[config.mk]
export PLATFORM = ihp-sg13g2
export DESIGN_NAME = pulse_frame_synth_flat
export DESIGN_NICKNAME = d
export VERILOG_FILES = /design/src/rtl/pulse_frame_synth_if.sv /design/src/rtl/pulse_frame_synth.sv /design/src/flat_wrapper.sv
export SDC_FILE = /design/constraint.sdc
export NUM_CORES = 1
export LEC_CHECK = 0
export CORE_MARGIN = 35
export CORE_UTILIZATION = 50
export DETAILED_ROUTE_END_ITERATION = 12
export DONT_BUFFER_PORTS = 1
export PLACE_DENSITY = 0.68
export SYNTH_ARGS = -nofsm -noshare
export SYNTH_HDL_FRONTEND = slang
export SYNTH_SLANG_ARGS = --single-unit
[constraint.sdc]
create_clock -name clk -period 7.4 [get_ports clk]
set_input_delay 0.74 -clock clk [delete_from_list [all_inputs] [get_ports clk]]
set_output_delay 0.74 -clock clk [all_outputs]
set_load 0.01 [all_outputs]
[src/rtl/pulse_frame_synth_if.sv]
// BRAM port bundle between the pulse frame synthesiser and its frame buffer.
interface pulse_frame_synth_if #(
   parameter int DATA_W = 16,
   parameter int ADDR_W = 11
);
   logic              mem_en;
   logic              mem_we;
   logic [ADDR_W-1:0] mem_addr;
   logic [DATA_W-1:0] mem_wdata;
   logic [DATA_W-1:0] mem_rdata;

   // The synthesiser drives the BRAM port; the memory returns read data.
   modport master (
      output mem_en,
      output mem_we,
      output mem_addr,
      output mem_wdata,
      input  mem_rdata
   );

   modport slave (
      input  mem_en,
      input  mem_we,
      input  mem_addr,
      input  mem_wdata,
      output mem_rdata
   );
endinterface

[src/rtl/pulse_frame_synth.sv]
// Neutron-pulse frame synthesiser: zero-fills a frame held in an external
// single-port BRAM, then superimposes cps copies of a programmable pulse shape
// at LFSR-chosen offsets using read-modify-write with saturating addition.
module pulse_frame_synth #(
   parameter int          DATA_W    = 16,
   parameter int          SHAPE_LEN = 50,
   parameter int          ADDR_W    = 11,
   parameter int          CPS_W     = 16,
   parameter logic [15:0] LFSR_SEED = 16'hACE1,
   localparam int         SA_W      = (SHAPE_LEN > 1) ? $clog2(SHAPE_LEN) : 1
) (
   input  logic                clk,
   input  logic                rst_n,
   input  logic                start,
   input  logic [CPS_W-1:0]    cps,
   input  logic                shape_we,
   input  logic [SA_W-1:0]     shape_addr,
   input  logic [DATA_W-1:0]   shape_data,
   pulse_frame_synth_if.master mem,
   output logic                busy,
   output logic                done,
   output logic [CPS_W-1:0]    pulse_cnt,
   output logic                sat_seen
);

   localparam logic [SA_W-1:0] K_LAST = SA_W'(SHAPE_LEN - 1);

   typedef enum logic [2:0] {
      S_IDLE,
      S_CLEAR,
      S_PICK,
      S_RD,
      S_WR,
      S_DONE
   } state_t;

   state_t              state_q, state_d;
   logic [ADDR_W-1:0]   clr_q, clr_d;
   logic [ADDR_W-1:0]   off_q, off_d;
   logic [SA_W-1:0]     k_q, k_d;
   logic [15:0]         lfsr_q, lfsr_d;
   logic [CPS_W-1:0]    cps_q, cps_d;
   logic [CPS_W-1:0]    pcnt_q, pcnt_d;
   logic                sat_q, sat_d;
   logic                en_q, en_d;
   logic                we_q, we_d;
   logic [ADDR_W-1:0]   addr_q, addr_d;
   logic                busy_q, busy_d;
   logic                done_q, done_d;

   logic [DATA_W-1:0]   shape_q [SHAPE_LEN];
   logic                shape_wr;
   logic [DATA_W:0]     sum_w;

   // One extra bit holds the carry so saturation can be detected.
   function automatic logic [DATA_W:0] add_wide(input logic [DATA_W-1:0] a,
                                                 input logic [DATA_W-1:0] b);
      return {1'b0, a} + {1'b0, b};
   endfunction

   // Clamp a widened sum to the largest representable sample.
   function automatic logic [DATA_W-1:0] sat_clip(input logic [DATA_W:0] s);
      return s[DATA_W] ? {DATA_W{1'b1}} : s[DATA_W-1:0];
   endfunction

   // 16-bit Fibonacci LFSR, taps 16/14/13/11.
   function automatic logic [15:0] lfsr_step(input logic [15:0] s);
      return {s[14:0], s[15] ^ s[13] ^ s[12] ^ s[10]};
   endfunction

   // The RMW sum uses the word read in the preceding RD cycle, so write data
   // is a combinational function of mem_rdata during WR.
   assign sum_w         = add_wide(mem.mem_rdata, shape_q[k_q]);
   assign mem.mem_wdata = (state_q == S_WR) ? sat_clip(sum_w) : '0;
   assign mem.mem_en    = en_q;
   assign mem.mem_we    = we_q;
   assign mem.mem_addr  = addr_q;
   assign busy          = busy_q;
   assign done          = done_q;
   assign pulse_cnt     = pcnt_q;
   assign sat_seen      = sat_q;

   // Shape writes only land while no frame is being built.
   always_comb begin
      shape_wr = shape_we && ((state_q == S_IDLE) || (state_q == S_DONE)) &&
                 (32'(shape_addr) < 32'(SHAPE_LEN));
   end

   // Shape table: plain storage, deliberately not reset.
   always_ff @(posedge clk) begin
      if (shape_wr) shape_q[shape_addr] <= shape_data;
   end

   // Next-state, counters and registered BRAM/handshake outputs.
   always_comb begin
      state_d = state_q;
      clr_d   = clr_q;
      off_d   = off_q;
      k_d     = k_q;
      lfsr_d  = lfsr_q;
      cps_d   = cps_q;
      pcnt_d  = pcnt_q;
      sat_d   = sat_q;

      unique case (state_q)
         S_IDLE: begin
            if (start) begin
               cps_d   = cps;
               pcnt_d  = '0;
               sat_d   = 1'b0;
               clr_d   = '0;
               state_d = S_CLEAR;
            end
         end
         S_CLEAR: begin
            if (clr_q == {ADDR_W{1'b1}}) begin
               state_d = (cps_q != '0) ? S_PICK : S_DONE;
            end else begin
               clr_d = clr_q + ADDR_W'(1);
            end
         end
         S_PICK: begin
            off_d   = lfsr_q[ADDR_W-1:0];
            lfsr_d  = lfsr_step(lfsr_q);
            k_d     = '0;
            state_d = S_RD;
         end
         S_RD: begin
            state_d = S_WR;
         end
         S_WR: begin
            if (sum_w[DATA_W]) sat_d = 1'b1;
            if (k_q != K_LAST) begin
               k_d     = k_q + SA_W'(1);
               state_d = S_RD;
            end else begin
               pcnt_d  = pcnt_q + CPS_W'(1);
               state_d = (pcnt_d == cps_q) ? S_DONE : S_PICK;
            end
         end
         S_DONE: begin
            state_d = S_IDLE;
         end
         default: begin
            state_d = S_IDLE;
         end
      endcase

      // Outputs are decoded from the state being entered so they are
      // registered and line up with that state's cycle.
      en_d   = (state_d == S_CLEAR) || (state_d == S_RD) || (state_d == S_WR);
      we_d   = (state_d == S_CLEAR) || (state_d == S_WR);
      addr_d = (state_d == S_CLEAR) ? clr_d : (off_d + ADDR_W'(k_d));
      busy_d = (state_d == S_CLEAR) || (state_d == S_PICK) ||
               (state_d == S_RD)    || (state_d == S_WR);
      done_d = (state_d == S_DONE);
   end

   // Frame FSM and its registered outputs; reset aborts any frame in flight.
   always_ff @(posedge clk or negedge rst_n) begin
      if (!rst_n) begin
         state_q <= S_IDLE;
         clr_q   <= '0;
         off_q   <= '0;
         k_q     <= '0;
         lfsr_q  <= LFSR_SEED;
         cps_q   <= '0;
         pcnt_q  <= '0;
         sat_q   <= 1'b0;
         en_q    <= 1'b0;
         we_q    <= 1'b0;
         addr_q  <= '0;
         busy_q  <= 1'b0;
         done_q  <= 1'b0;
      end else begin
         state_q <= state_d;
         clr_q   <= clr_d;
         off_q   <= off_d;
         k_q     <= k_d;
         lfsr_q  <= lfsr_d;
         cps_q   <= cps_d;
         pcnt_q  <= pcnt_d;
         sat_q   <= sat_d;
         en_q    <= en_d;
         we_q    <= we_d;
         addr_q  <= addr_d;
         busy_q  <= busy_d;
         done_q  <= done_d;
      end
   end

endmodule

[src/flat_wrapper.sv]
// flat-port wrapper written by rule: the top's interface ports become plain ports
module pulse_frame_synth_flat 
#(
   parameter int          DATA_W    = 16,
   parameter int          SHAPE_LEN = 50,
   parameter int          ADDR_W    = 11,
   parameter int          CPS_W     = 16,
   parameter logic [15:0] LFSR_SEED = 16'hACE1,
   localparam int         SA_W      = (SHAPE_LEN > 1) ? $clog2(SHAPE_LEN) : 1
)
  (clk, rst_n, start, cps, shape_we, shape_addr, shape_data, busy, done, pulse_cnt, sat_seen, mem_mem_en, mem_mem_we, mem_mem_addr, mem_mem_wdata, mem_mem_rdata);
  pulse_frame_synth_if #(.DATA_W(DATA_W), .ADDR_W(ADDR_W)) mem_i ();
  input  logic clk;
  input  logic rst_n;
  input  logic start;
  input  logic [CPS_W-1:0] cps;
  input  logic shape_we;
  input  logic [SA_W-1:0] shape_addr;
  input  logic [DATA_W-1:0] shape_data;
  output logic busy;
  output logic done;
  output logic [CPS_W-1:0] pulse_cnt;
  output logic sat_seen;
  output wire logic [$bits(mem_i.mem_en)-1:0] mem_mem_en;
  output wire logic [$bits(mem_i.mem_we)-1:0] mem_mem_we;
  output wire logic [$bits(mem_i.mem_addr)-1:0] mem_mem_addr;
  output wire logic [$bits(mem_i.mem_wdata)-1:0] mem_mem_wdata;
  input wire logic [$bits(mem_i.mem_rdata)-1:0] mem_mem_rdata;
  assign mem_mem_en = mem_i.mem_en;
  assign mem_mem_we = mem_i.mem_we;
  assign mem_mem_addr = mem_i.mem_addr;
  assign mem_mem_wdata = mem_i.mem_wdata;
  assign mem_i.mem_rdata = mem_mem_rdata;
  pulse_frame_synth #(.DATA_W(DATA_W), .SHAPE_LEN(SHAPE_LEN), .ADDR_W(ADDR_W), .CPS_W(CPS_W), .LFSR_SEED(LFSR_SEED)) u_core (.clk(clk), .rst_n(rst_n), .start(start), .cps(cps), .shape_we(shape_we), .shape_addr(shape_addr), .shape_data(shape_data), .mem(mem_i), .busy(busy), .done(done), .pulse_cnt(pulse_cnt), .sat_seen(sat_seen));
endmodule
==> flow_summary.yaml, run 1 <==
floorplan:
  die_h_um: 467.3
  die_area_um2: 218400
  ios: 106
  start_util_pct: 50.58
  coreArea_um2: 156100
  rows: 104
  taps: 0
  die_x_um: 467.3
global_routing:
  grt_usage_pct: 8.655
  antenna_found_initial: 0
  grt_pass1_vias: 26710
  grt_max_degree: 96
  grt_pass1_wl_um: 216000
  grt_remaining_overflow: 0
route:
  wl_per_cell_um: 38.05
  drtIter0Drc: 1180
  routedLengthmetal2_um: 75190
  route.metal3.wl_um: 71370
  routed_wl_um: 148600
  antenna_left: 0
  via_per_inst: 6.345
  vias: 24780
  dr.max_layer_used: "Metal4"
  drc_errors: 0
  dr_wl_metal4_um: 2010
  drt_first_pass_iters: 5
worst_setup_path:
  arrival_ns: 4.86
  worstPathCellList: "buf_1 > buf_1 > buf_2 > buf_1 > buf_1 > buf_1 > mux4_1 > mux4_1 > mux4_1 > nor2_1 > nor2_1 > a221oi_1 > nor2b_2 > nand4_1 > and4_1 > buf_1 > o21ai_1"
  cpMostUsedCell: "buf_1"
  cp-endpoint: "mem_mem_wdata[2]"
  r2r_slack_ns: 3.13
  timing.rr.start: "u_core.k_q[0]$_DFF_PN0_"
  cp.required_ns: 6.66
  crit_start: "u_core.k_q[0]$_DFF_PN0_"
  critPathKind: "flop to primary output"
  path_depth: 17
  critical-path-top-delay-family: "buffers and inverters"
  worstReg2RegEnd: "u_core.sat_seen$_DFFE_PN0P_"
  max_stage_delay_ns: 0.42
  critical_path.startpoint_type: "flop"
  cp_num_buf_inv: 7
  cp-end-kind: "primary output"
  rr_worst_depth: 16
  cpMaxStageDelayCell: "buf_1"
  path_max_fanout: 8
logic_synthesis:
  synth_seq_cells: 895
  synthCells: 3141
  netlist.area_leader.share_pct: 55.55
  syn_area_per_cell_um2: 25.13
  yosysSeqAreaShare_pct: 55.55
  ys_warn_count: 1
  synth.largest_area_cell: "dfrbpq_1"
  synth_flop_cell: "dfrbpq_1"
  synth_cell_type_count: 40
  syn_area_um2: 78930
  yosys-top-cells-area: "dfrbpq_1 56%, mux2_1 21%, mux4_1 10%"
timing:
  worst_pin_slew_ns: 0.8344
  hold_viol: 0
  max_freq_mhz: 178.7
  holdWs_ns: 0.2802
  skew_ns: 0.01200
  grt_setup_unrepaired: "false"
  final.min_clock_period_ns: 5.596
  period_share_pct: 75.62
  relSlewSlack_pct: 66.72
  drv_fanout: 1
  final_max_slew_viol_count: 0
  setup_tns_ns: 0
  worst_slack_ns: 1.804
  finalSetupViolCount: 0
cts:
  tritoncts: "done"
  clkSlewWorstSetupHoldPaths_ns: 0.02
  hold_buffers: 0
  insertion_delay_ns: 0.36
  cts_root_buf: "buf_16"
  cts_resized: 0
  clk_path_buf_depth: 3
  numCtsBuffers: 129
  cts_setup_buffers: 0
  cts_max_level: 4
  cts_num_sinks: 895
cells_and_area:
  fillers: 7583
  final_area_um2: 88460
  drive_gt1_share_pct: 3.816
  nets: 3964
  mostFrequentLayoutCells: "907 x mux2_1, 895 x dfrbpq_1, 800 x tiehi"
  final-seq-area_um2: 43850
  multi_input_area_um2: 31070
  syn_to_final_growth_pct: 12.08
  antenna_cells: 0
  fin_cells: 3905
  layout_commonest_cell: "mux2_1"
power:
  leakagePower_nw: 4802
  ir_worst_vdd_mv: 2.049
  switchingPower_mw: 1.462
  switching_share_pct: 13.86
  intPower_mw: 9.080
  pwr-share-comb_pct: 0.6
  pwr-share-seq_pct: 62.1
  powerDensity_nw_per_um2: 119.2
  clkPwrFrac_pct: 37.3
placement:
  dp_cells: 3775
  dp_hpwl_um: 108900
  gp_congestion: 0.5062
  dpl_cell_area_um2: 82600
  numPortBuffers: 0
  place_ws_ns: 2.110
job:
  drv_cap: 0
outcome:
  violations: "fanout limit"
  status: "finished with violations"
min_path:
  hold_class: "flop to flop"
[stage by stage]
step / utilization (%) / power (mW)
2_1_floorplan: - / 6.685
3_3_place_gp: 52.93 / 6.655
3_5_place_dp: 52.93 / 6.655
4_1_cts: 56.69 / 10.55
5_1_grt: 56.69 / 10.74
6_report: 56.69 / 10.55
[how the worst min path moves through the flow]
stage	slack, ns	endpoint	from	cells past startpoint
2_1_floorplan	0.26	u_core.lfsr_q[15]$_DFFE_PN1P_	u_core.lfsr_q[14]$_DFFE_PN0P_	1
6_report	0.28	u_core.lfsr_q[12]$_DFFE_PN0P_	u_core.lfsr_q[11]$_DFFE_PN1P_	1
3_5_place_dp	0.28	u_core.lfsr_q[12]$_DFFE_PN0P_	u_core.lfsr_q[11]$_DFFE_PN1P_	1
4_1_cts	0.28	u_core.lfsr_q[5]$_DFFE_PN1P_	u_core.lfsr_q[4]$_DFFE_PN0P_	1
3_3_place_gp	0.27	u_core.lfsr_q[12]$_DFFE_PN0P_	u_core.lfsr_q[11]$_DFFE_PN1P_	1
5_1_grt	0.29	u_core.lfsr_q[10]$_DFFE_PN1P_	u_core.lfsr_q[9]$_DFFE_PN0P_	1
[flip-flops by register name, indices dropped and copies added (netlist names), 3 cells and up]
register	cells
u_core.off_q	11
u_core.pulse_cnt	16
u_core.state_q	3
u_core.shape_q	800
u_core.k_q	6
u_core.mem.mem_addr	11
u_core.lfsr_q	16
u_core.clr_q	11
u_core.cps_q	16
[cells in the mapped netlist, types with 28 or more instances]
cell type,count
o21ai_1,83
buf_1,288
mux4_1,207
xnor2_1,48
mux2_1,907
buf_4,33
nor3_1,42
a22oi_1,38
a21o_1,28
inv_1,44
a21oi_1,29
buf_2,39
nand3_1,28
nand2_1,117
nor2_1,96
dfrbpq_1,895
and2_1,29
[power groups by stage]
| stage | Clock (mW) | Sequential (mW) | Combinational, mW |
|---|---|---|---|
| global placement | 0 | 6.60 | 0.0574 |
| global route | 4.12 | 6.54 | 0.0758 |
| floorplan | 0 | 6.60 | 0.0868 |
| detailed placement | 0 | 6.60 | 0.0574 |
| CTS | 3.95 | 6.54 | 0.0575 |
| finish | 3.94 | 6.54 | 0.0649 |
[routing by layer]
layer   up-vias  track usage [%]
Metal1    12890                -
Metal4        0          0.02663
Metal5        -                0
Metal3      292            15.18
Metal2    11600            19.79
[layout make-up]
cell class | instances | area share (%)
Inverter | 45 | 0.2790
Clock inverter | 1 | 0.006153
Clock buffer | 129 | 6.615
Multi-Input combinational cell | 1810 | 35.12
Timing Repair Buffer | 225 | 1.852
Tie cell | 800 | 6.564
Sequential cell | 895 | 49.57
[logic make-up (layout without fill, tap and decap cells)]
kind of cell / count (synthesis) / after routing / synth area share, %
XOR/XNOR: 65 / 65 / 1.195
flip-flops: 895 / 895 / 55.55
other: 1 / 800 / 0.009196
buffers and inverters: 435 / 400 / 5.078
AO/OA/AOI/OAI: 196 / 196 / 2.591
multiplexers: 1114 / 1114 / 30.84
AND/OR/NAND/NOR: 435 / 435 / 4.729
Power figures use the tool's default switching activity.
==> run 2: changes to the inputs <==
--- a/config.mk
+++ b/config.mk
@@ -5,11 +5,12 @@
 export SDC_FILE = /design/constraint.sdc
 export NUM_CORES = 1
 export LEC_CHECK = 0
+export ABC_AREA = 1
 export CORE_MARGIN = 35
 export CORE_UTILIZATION = 50
 export DETAILED_ROUTE_END_ITERATION = 12
 export DONT_BUFFER_PORTS = 1
-export PLACE_DENSITY = 0.68
+export PLACE_DENSITY = 0.71
 export SYNTH_ARGS = -nofsm -noshare
 export SYNTH_HDL_FRONTEND = slang
 export SYNTH_SLANG_ARGS = --single-unit
==> constraint.sdc (replaced) <==
create_clock -name clk -period 4.58 [get_ports clk]
set_input_delay 0.458 -clock clk [delete_from_list [all_inputs] [get_ports clk]]
set_output_delay 0.458 -clock clk [all_outputs]
set_load 0.01 [all_outputs]
==> run 2 against run 1 <==
  * Register-to-register slack lost 2.3 ns
  * The run still ends with fanout limit unresolved
  * Synthesized area grew 0.51%
  * Final cell count grew 52%
  * Critical path depth grew 8
  * Core utilization grew 1.0 points
  * First-iteration DRC count grew 94%
==> flow_summary.yaml, run 2 <==
power:
  power_mw: 21.89
  powerDensity_nw_per_um2: 242.6
  leakagePower_nw: 4595
  ir_worst_vdd_mv: 11.31
route:
  drt_first_pass_iters: 5
  via_per_inst: 6.094
  route.metal3.wl_um: 84480
  vias: 36230
  routedLengthmetal2_um: 85300
  wl_per_cell_um: 29.92
  drc_errors: 0
  drtIter0Drc: 2285
  antenna_left: 0
  routed_wl_um: 177900
  dr_wl_metal4_um: 7604
cells_and_area:
  fin_cells: 5945
  largest_reg_flops: 800
  drive_gt1_share_pct: 3.499
  top_register: "u_core.shape_q"
  post-route-util_pct: 57.69
  antenna_cells: 0
  mostFrequentLayoutCells: "1,108 x nand2_1, 927 x o21ai_1, 893 x dfrbpq_1"
  layout_commonest_cell: "nand2_1"
  nets: 6004
  syn_to_final_growth_pct: 13.76
  fillers: 8392
global_routing:
  grt_pass1_vias: 35600
  antenna_found_initial: 1
  grt_pass1_wl_um: 262400
  grt_remaining_overflow: 0
  grt_usage_pct: 10.08
  grt_max_degree: 96
worst_setup_path:
  rr_worst_depth: 26
  path_max_fanout: 8
  cpMostUsedCell: "nand3_1"
  cpMaxStageDelayCell: "dfrbpq_1"
  cp_num_buf_inv: 4
  r2r_slack_ns: 0.83
  path_depth: 25
  critical-path-top-delay-family: "simple AND/OR/NAND/NOR gates"
  cp-end-kind: "primary output"
  critical_path.startpoint_type: "flop"
  max_stage_delay_ns: 0.35
  cp.required_ns: 4.12
  critPathKind: "flop to primary output"
  arrival_ns: 3.78
floorplan:
  die_area_um2: 219300
  coreArea_um2: 156400
  ios: 106
  rows: 104
  taps: 0
  die_x_um: 468.3
  start_util_pct: 50.71
  die_h_um: 468.3
logic_synthesis:
  synth.largest_area_cell: "dfrbpq_1"
  synthCells: 4923
  syn_area_per_cell_um2: 16.11
  yosys-top-cells-area: "dfrbpq_1 55%, o21ai_1 11%, nand2_1 10%"
  synth_common_cells: "1,108 x nand2_1, 927 x o21ai_1, 895 x dfrbpq_1"
  netlist.area_leader.share_pct: 55.27
  synth_cell_type_count: 37
  ys_warn_count: 1
  synth_seq_cells: 895
  synth_most_common_cell: "nand2_1"
  synth_flop_cell: "dfrbpq_1"
  syn_area_um2: 79330
  yosysSeqAreaShare_pct: 55.27
cts:
  numCtsBuffers: 129
  hold_buffers: 0
  insertion_delay_ns: 0.36
  cts_max_level: 4
  cts_num_sinks: 895
  tritoncts: "done"
  clk_path_buf_depth: 3
  cts_root_buf: "buf_16"
  clkSlewWorstSetupHoldPaths_ns: 0.03
timing:
  setup_tns_ns: 0
  final_max_slew_viol_count: 0
  drv_fanout: 1
  holdWs_ns: 0.1967
  worst_pin_slew_ns: 1.124
  relSlewSlack_pct: 55.17
  max_freq_mhz: 236.2
  final.min_clock_period_ns: 4.233
  period_share_pct: 92.43
  finalSetupViolCount: 0
  grt_setup_unrepaired: "false"
  skew_ns: 0.009869
  hold_viol: 0
min_path:
  hold_class: "input port to flop"
  hold_depth: 2
placement:
  numPortBuffers: 0
  dp_cells: 5811
  gp_congestion: 0.5157
  dp_hpwl_um: 136000
outcome:
  violations: "fanout limit"
  status: "finished with violations"
job:
  drv_cap: 0
[run 2: report_power, final]
part / switching (mW) / internal, mW
combinational: 2.75 / 1.33
clock: 2.29 / 4.09
sequential: 0.194 / 11.2
total: 5.23 / 16.7
[run 2: metal layers]
metal | vias up | global-route usage (%) | share of wire, %
Metal2 | 16850 | 22.95 | 48
Metal1 | 18290 | - | -
Metal5 | - | 0 | 0.27
Metal3 | 1061 | 17.63 | 47
Metal4 | 24 | 0.1921 | 4.3
[run 2: per-stage QoR]
step | instance area (µm²) | setup WS [ns]
finish | 90240 | 0.3468
global route | 90240 | 0.03284
CTS | 90200 | 0.2210
detailed placement | 84340 | 0.6755
global placement | 84340 | 0.8186
floorplan | 85130 | 1.650
[run 2: layout make-up]
| cell class | instances | area [µm²] | area share (%) |
|---|---|---|---|
| timing repair buffer | 583 | 4333 | 4.801 |
| tie | 800 | 5806 | 6.434 |
| inverter | 150 | 927.2 | 1.027 |
| clock inverter | 1 | 5.443 | 0.006032 |
| clock buffer | 129 | 5851 | 6.484 |
| multi-input combinational | 3387 | 29470 | 32.66 |
| sequential | 895 | 43850 | 48.59 |
[run 2: cells by family after synthesis]
family / after synthesis / share of synthesized area, %
AO/OA/AOI/OAI: 1235 / 14.64
XOR/XNOR: 51 / 0.9332
buffers and inverters: 640 / 7.573
flip-flops: 895 / 55.27
multiplexers: 15 / 0.3431
other: 1 / 0.009149
AND/OR/NAND/NOR: 2086 / 21.23
[run 2: final timing paths]
kind                                               start                                 to
max in group asynchronous                          rst_n            u_core.k_q[0]$_DFF_PN0_
hold reg to reg            u_core.lfsr_q[14]$_DFFE_PN0P_      u_core.lfsr_q[15]$_DFFE_PN1P_
min in group asynchronous                          rst_n    u_core.pulse_cnt[9]$_DFFE_PN0P_
setup / recovery                 u_core.k_q[3]$_DFF_PN0_                   mem_mem_wdata[9]
setup reg to reg                 u_core.k_q[3]$_DFF_PN0_  u_core.mem.mem_addr[10]$_DFF_PN0_
hold / removal                                   cps[14]       u_core.cps_q[14]$_DFFE_PN0P_
[run 2: repair_timing]
action                                  in CTS  in global routing
resized for setup                            0                  7
setup buffers                                0                  4
endpoints found under the hold margin        0                  0
endpoints found under the setup margin       0                 14
==> run 3: changes to the inputs <==
--- a/config.mk
+++ b/config.mk
@@ -10,7 +10,7 @@
 export CORE_UTILIZATION = 50
 export DETAILED_ROUTE_END_ITERATION = 12
 export DONT_BUFFER_PORTS = 1
-export PLACE_DENSITY = 0.71
+export PLACE_DENSITY = 0.68
 export SYNTH_ARGS = -nofsm -noshare
 export SYNTH_HDL_FRONTEND = slang
 export SYNTH_SLANG_ARGS = --single-unit
==> constraint.sdc (replaced) <==
create_clock -name clk -period 4.37 [get_ports clk]
set_input_delay 0.437 -clock clk [delete_from_list [all_inputs] [get_ports clk]]
set_output_delay 0.437 -clock clk [all_outputs]
set_load 0.01 [all_outputs]
==> run 3 against run 2 <==
  * The flow still finishes with violations (fanout limit)
  * Global-route usage shrank 0.052 points
  * Clock skew grew 0.012 ns
  * Largest cell class unchanged
  * Final cell count is essentially flat
  * Die area is the same
  * Routed wire length shrank 1.2%
  * Sequential power grew 5%
  * Via count is essentially flat
  * Core utilization grew 0.085 points
==> flow_summary.yaml, run 3 (synthesis gave the netlist of run 2 again) <==
floorplan:
  taps: 0
  start_util_pct: 50.71
  die_area_um2: 219300
  coreArea_um2: 156400
  rows: 104
  die_h_um: 468.3
  die_x_um: 468.3
  ios: 106
route:
  antenna_left: 0
  wl_per_cell_um: 29.56
  drtIter0Drc: 2092
  route.metal3.wl_um: 83800
  dr_wl_metal4_um: 7229
  vias: 36210
  via_per_inst: 6.089
  routedLengthmetal2_um: 84450
  drc_errors: 0
  routed_wl_um: 175800
  drt_first_pass_iters: 5
timing:
  drv_fanout: 1
  max_freq_mhz: 244.4
  relSlewSlack_pct: 53.33
  skew_ns: 0.02147
  finalSetupViolCount: 0
  worst_pin_slew_ns: 1.170
  worst_slack_ns: 0.2790
  final_max_slew_viol_count: 0
  final.min_clock_period_ns: 4.091
  period_share_pct: 93.62
  hold_viol: 0
worst_setup_path:
  r2r_slack_ns: 0.85
  cp.required_ns: 3.93
  worstReg2RegEnd: "u_core.sat_seen$_DFFE_PN0P_"
  critical_path.startpoint_type: "flop"
  cp-end-kind: "primary output"
  arrival_ns: 3.65
  timing.rr.start: "u_core.k_q[0]$_DFF_PN0_"
  critPathKind: "flop to primary output"
  cpMostUsedCell: "nand2_2"
  cp_num_buf_inv: 5
  cpMaxStageDelayCell: "dfrbpq_2"
  critical-path-top-delay-family: "simple AND/OR/NAND/NOR gates"
  rr_worst_depth: 33
  path_max_fanout: 8
  max_stage_delay_ns: 0.25
global_routing:
  grt_pass1_vias: 35620
  grt_pass1_wl_um: 260100
  grt_remaining_overflow: 0
  grt_max_degree: 96
  antenna_found_initial: 1
  grt_usage_pct: 10.03
cells_and_area:
  top_register: "u_core.shape_q"
  multi_input_area_um2: 29480
  syn_to_final_growth_pct: 13.92
  final_area_um2: 90370
  fillers: 8373
  antenna_cells: 0
  mostFrequentLayoutCells: "1,107 x nand2_1, 927 x o21ai_1, 893 x dfrbpq_1"
  layout_commonest_cell: "nand2_1"
  final-seq-area_um2: 43850
  nets: 6006
  largest_reg_flops: 800
  fin_cells: 5947
  drive_gt1_share_pct: 3.952
outcome:
  status: "finished with violations"
  violations: "fanout limit"
power:
  ir_worst_vdd_mv: 13.72
  leakagePower_nw: 4587
  powerDensity_nw_per_um2: 254.2
cts:
  tritoncts: "done"
  cts_num_sinks: 895
  clk_path_buf_depth: 3
  cts_root_buf: "buf_16"
  numCtsBuffers: 129
  hold_buffers: 0
  cts_max_level: 4
  insertion_delay_ns: 0.37
  clkSlewWorstSetupHoldPaths_ns: 0.03
placement:
  place_ws_ns: 0.4862
  dpl_cell_area_um2: 84330
  dp_cells: 5807
  gp_congestion: 0.5082
  dp_hpwl_um: 135500
  numPortBuffers: 0
job:
  drv_cap: 0
min_path:
  min-delay-start: "cps[14]"
  hold_path_end: "u_core.cps_q[14]$_DFFE_PN0P_"
  hold_depth: 2
  hold_class: "input port to flop"
run 3: cell count changes in the layout (fill, tap and decap cells not counted), sizes merged:
cell  before  now
buf      712  714
run 3: worst max path at each step:
stage | cells past startpoint | end | from
floorplan | 29 | mem_mem_wdata[10] | u_core.k_q[1]$_DFF_PN0_
global placement | 29 | mem_mem_wdata[0] | u_core.k_q[1]$_DFF_PN0_
detailed placement | 29 | mem_mem_wdata[0] | u_core.k_q[1]$_DFF_PN0_
CTS | 29 | mem_mem_wdata[0] | u_core.k_q[1]$_DFF_PN0_
global route | 32 | mem_mem_wdata[0] | u_core.k_q[0]$_DFF_PN0_
finish | 33 | mem_mem_wdata[4] | u_core.k_q[0]$_DFF_PN0_
run 3: worst reg2reg max path: cells and delay by family (launching register included):
family | cells | stage delay [ns]
compound gates | 3 | 0.45
buf+inv | 5 | 0.75
flops | 1 | 0.25
simple gates | 25 | 1.91
run 3: repair_timing:
| item | 4_1_cts | 5_1_grt |
|---|---|---|
| resized for setup | 0 | 34 |
| setup endpoints to repair | 0 | 16 |
| setup buffers | 0 | 10 |
run 3: area by class of cell:
| class | instances | share of cell area (%) |
|---|---|---|
| Multi-Input combinational cell | 3387 | 32.62 |
| Inverter | 150 | 1.026 |
| Sequential cell | 895 | 48.52 |
| Clock buffer | 129 | 6.475 |
| Timing Repair Buffer | 585 | 4.931 |
| Clock inverter | 1 | 0.006023 |
| Tie cell | 800 | 6.425 |
run 3: per-layer routing:
layer	share of wire (%)	global-route usage (%)	vias to the layer above
Metal3	48	17.56	953
Metal5	0.19	0.04730	-
Metal1	-	-	18280
Metal2	48	22.73	16970
Metal4	4.1	0.2052	17
run 3: metrics by stage:
stage                     hold WS, ns  util, %  total power, mW    TNS, ns
after CTS                     0.01146    57.65            22.87          0
after floorplan                0.2464        -            15.20          0
after global placement         0.2538    53.91            16.22          0
after global routing          0.02832    57.77            23.75  -0.002414
final                          0.1716    57.77            22.97          0
after detailed placement       0.2613    53.91            16.26          0
run 3: where the power goes:
| group | total [mW] | internal, mW | switching, mW |
|---|---|---|---|
| Sequential | 12.0 | 11.8 | 0.203 |
| Combinational | 4.32 | 1.44 | 2.89 |
| Clock | 6.67 | 4.28 | 2.38 |
| Total | 23.0 | 17.5 | 5.47 |
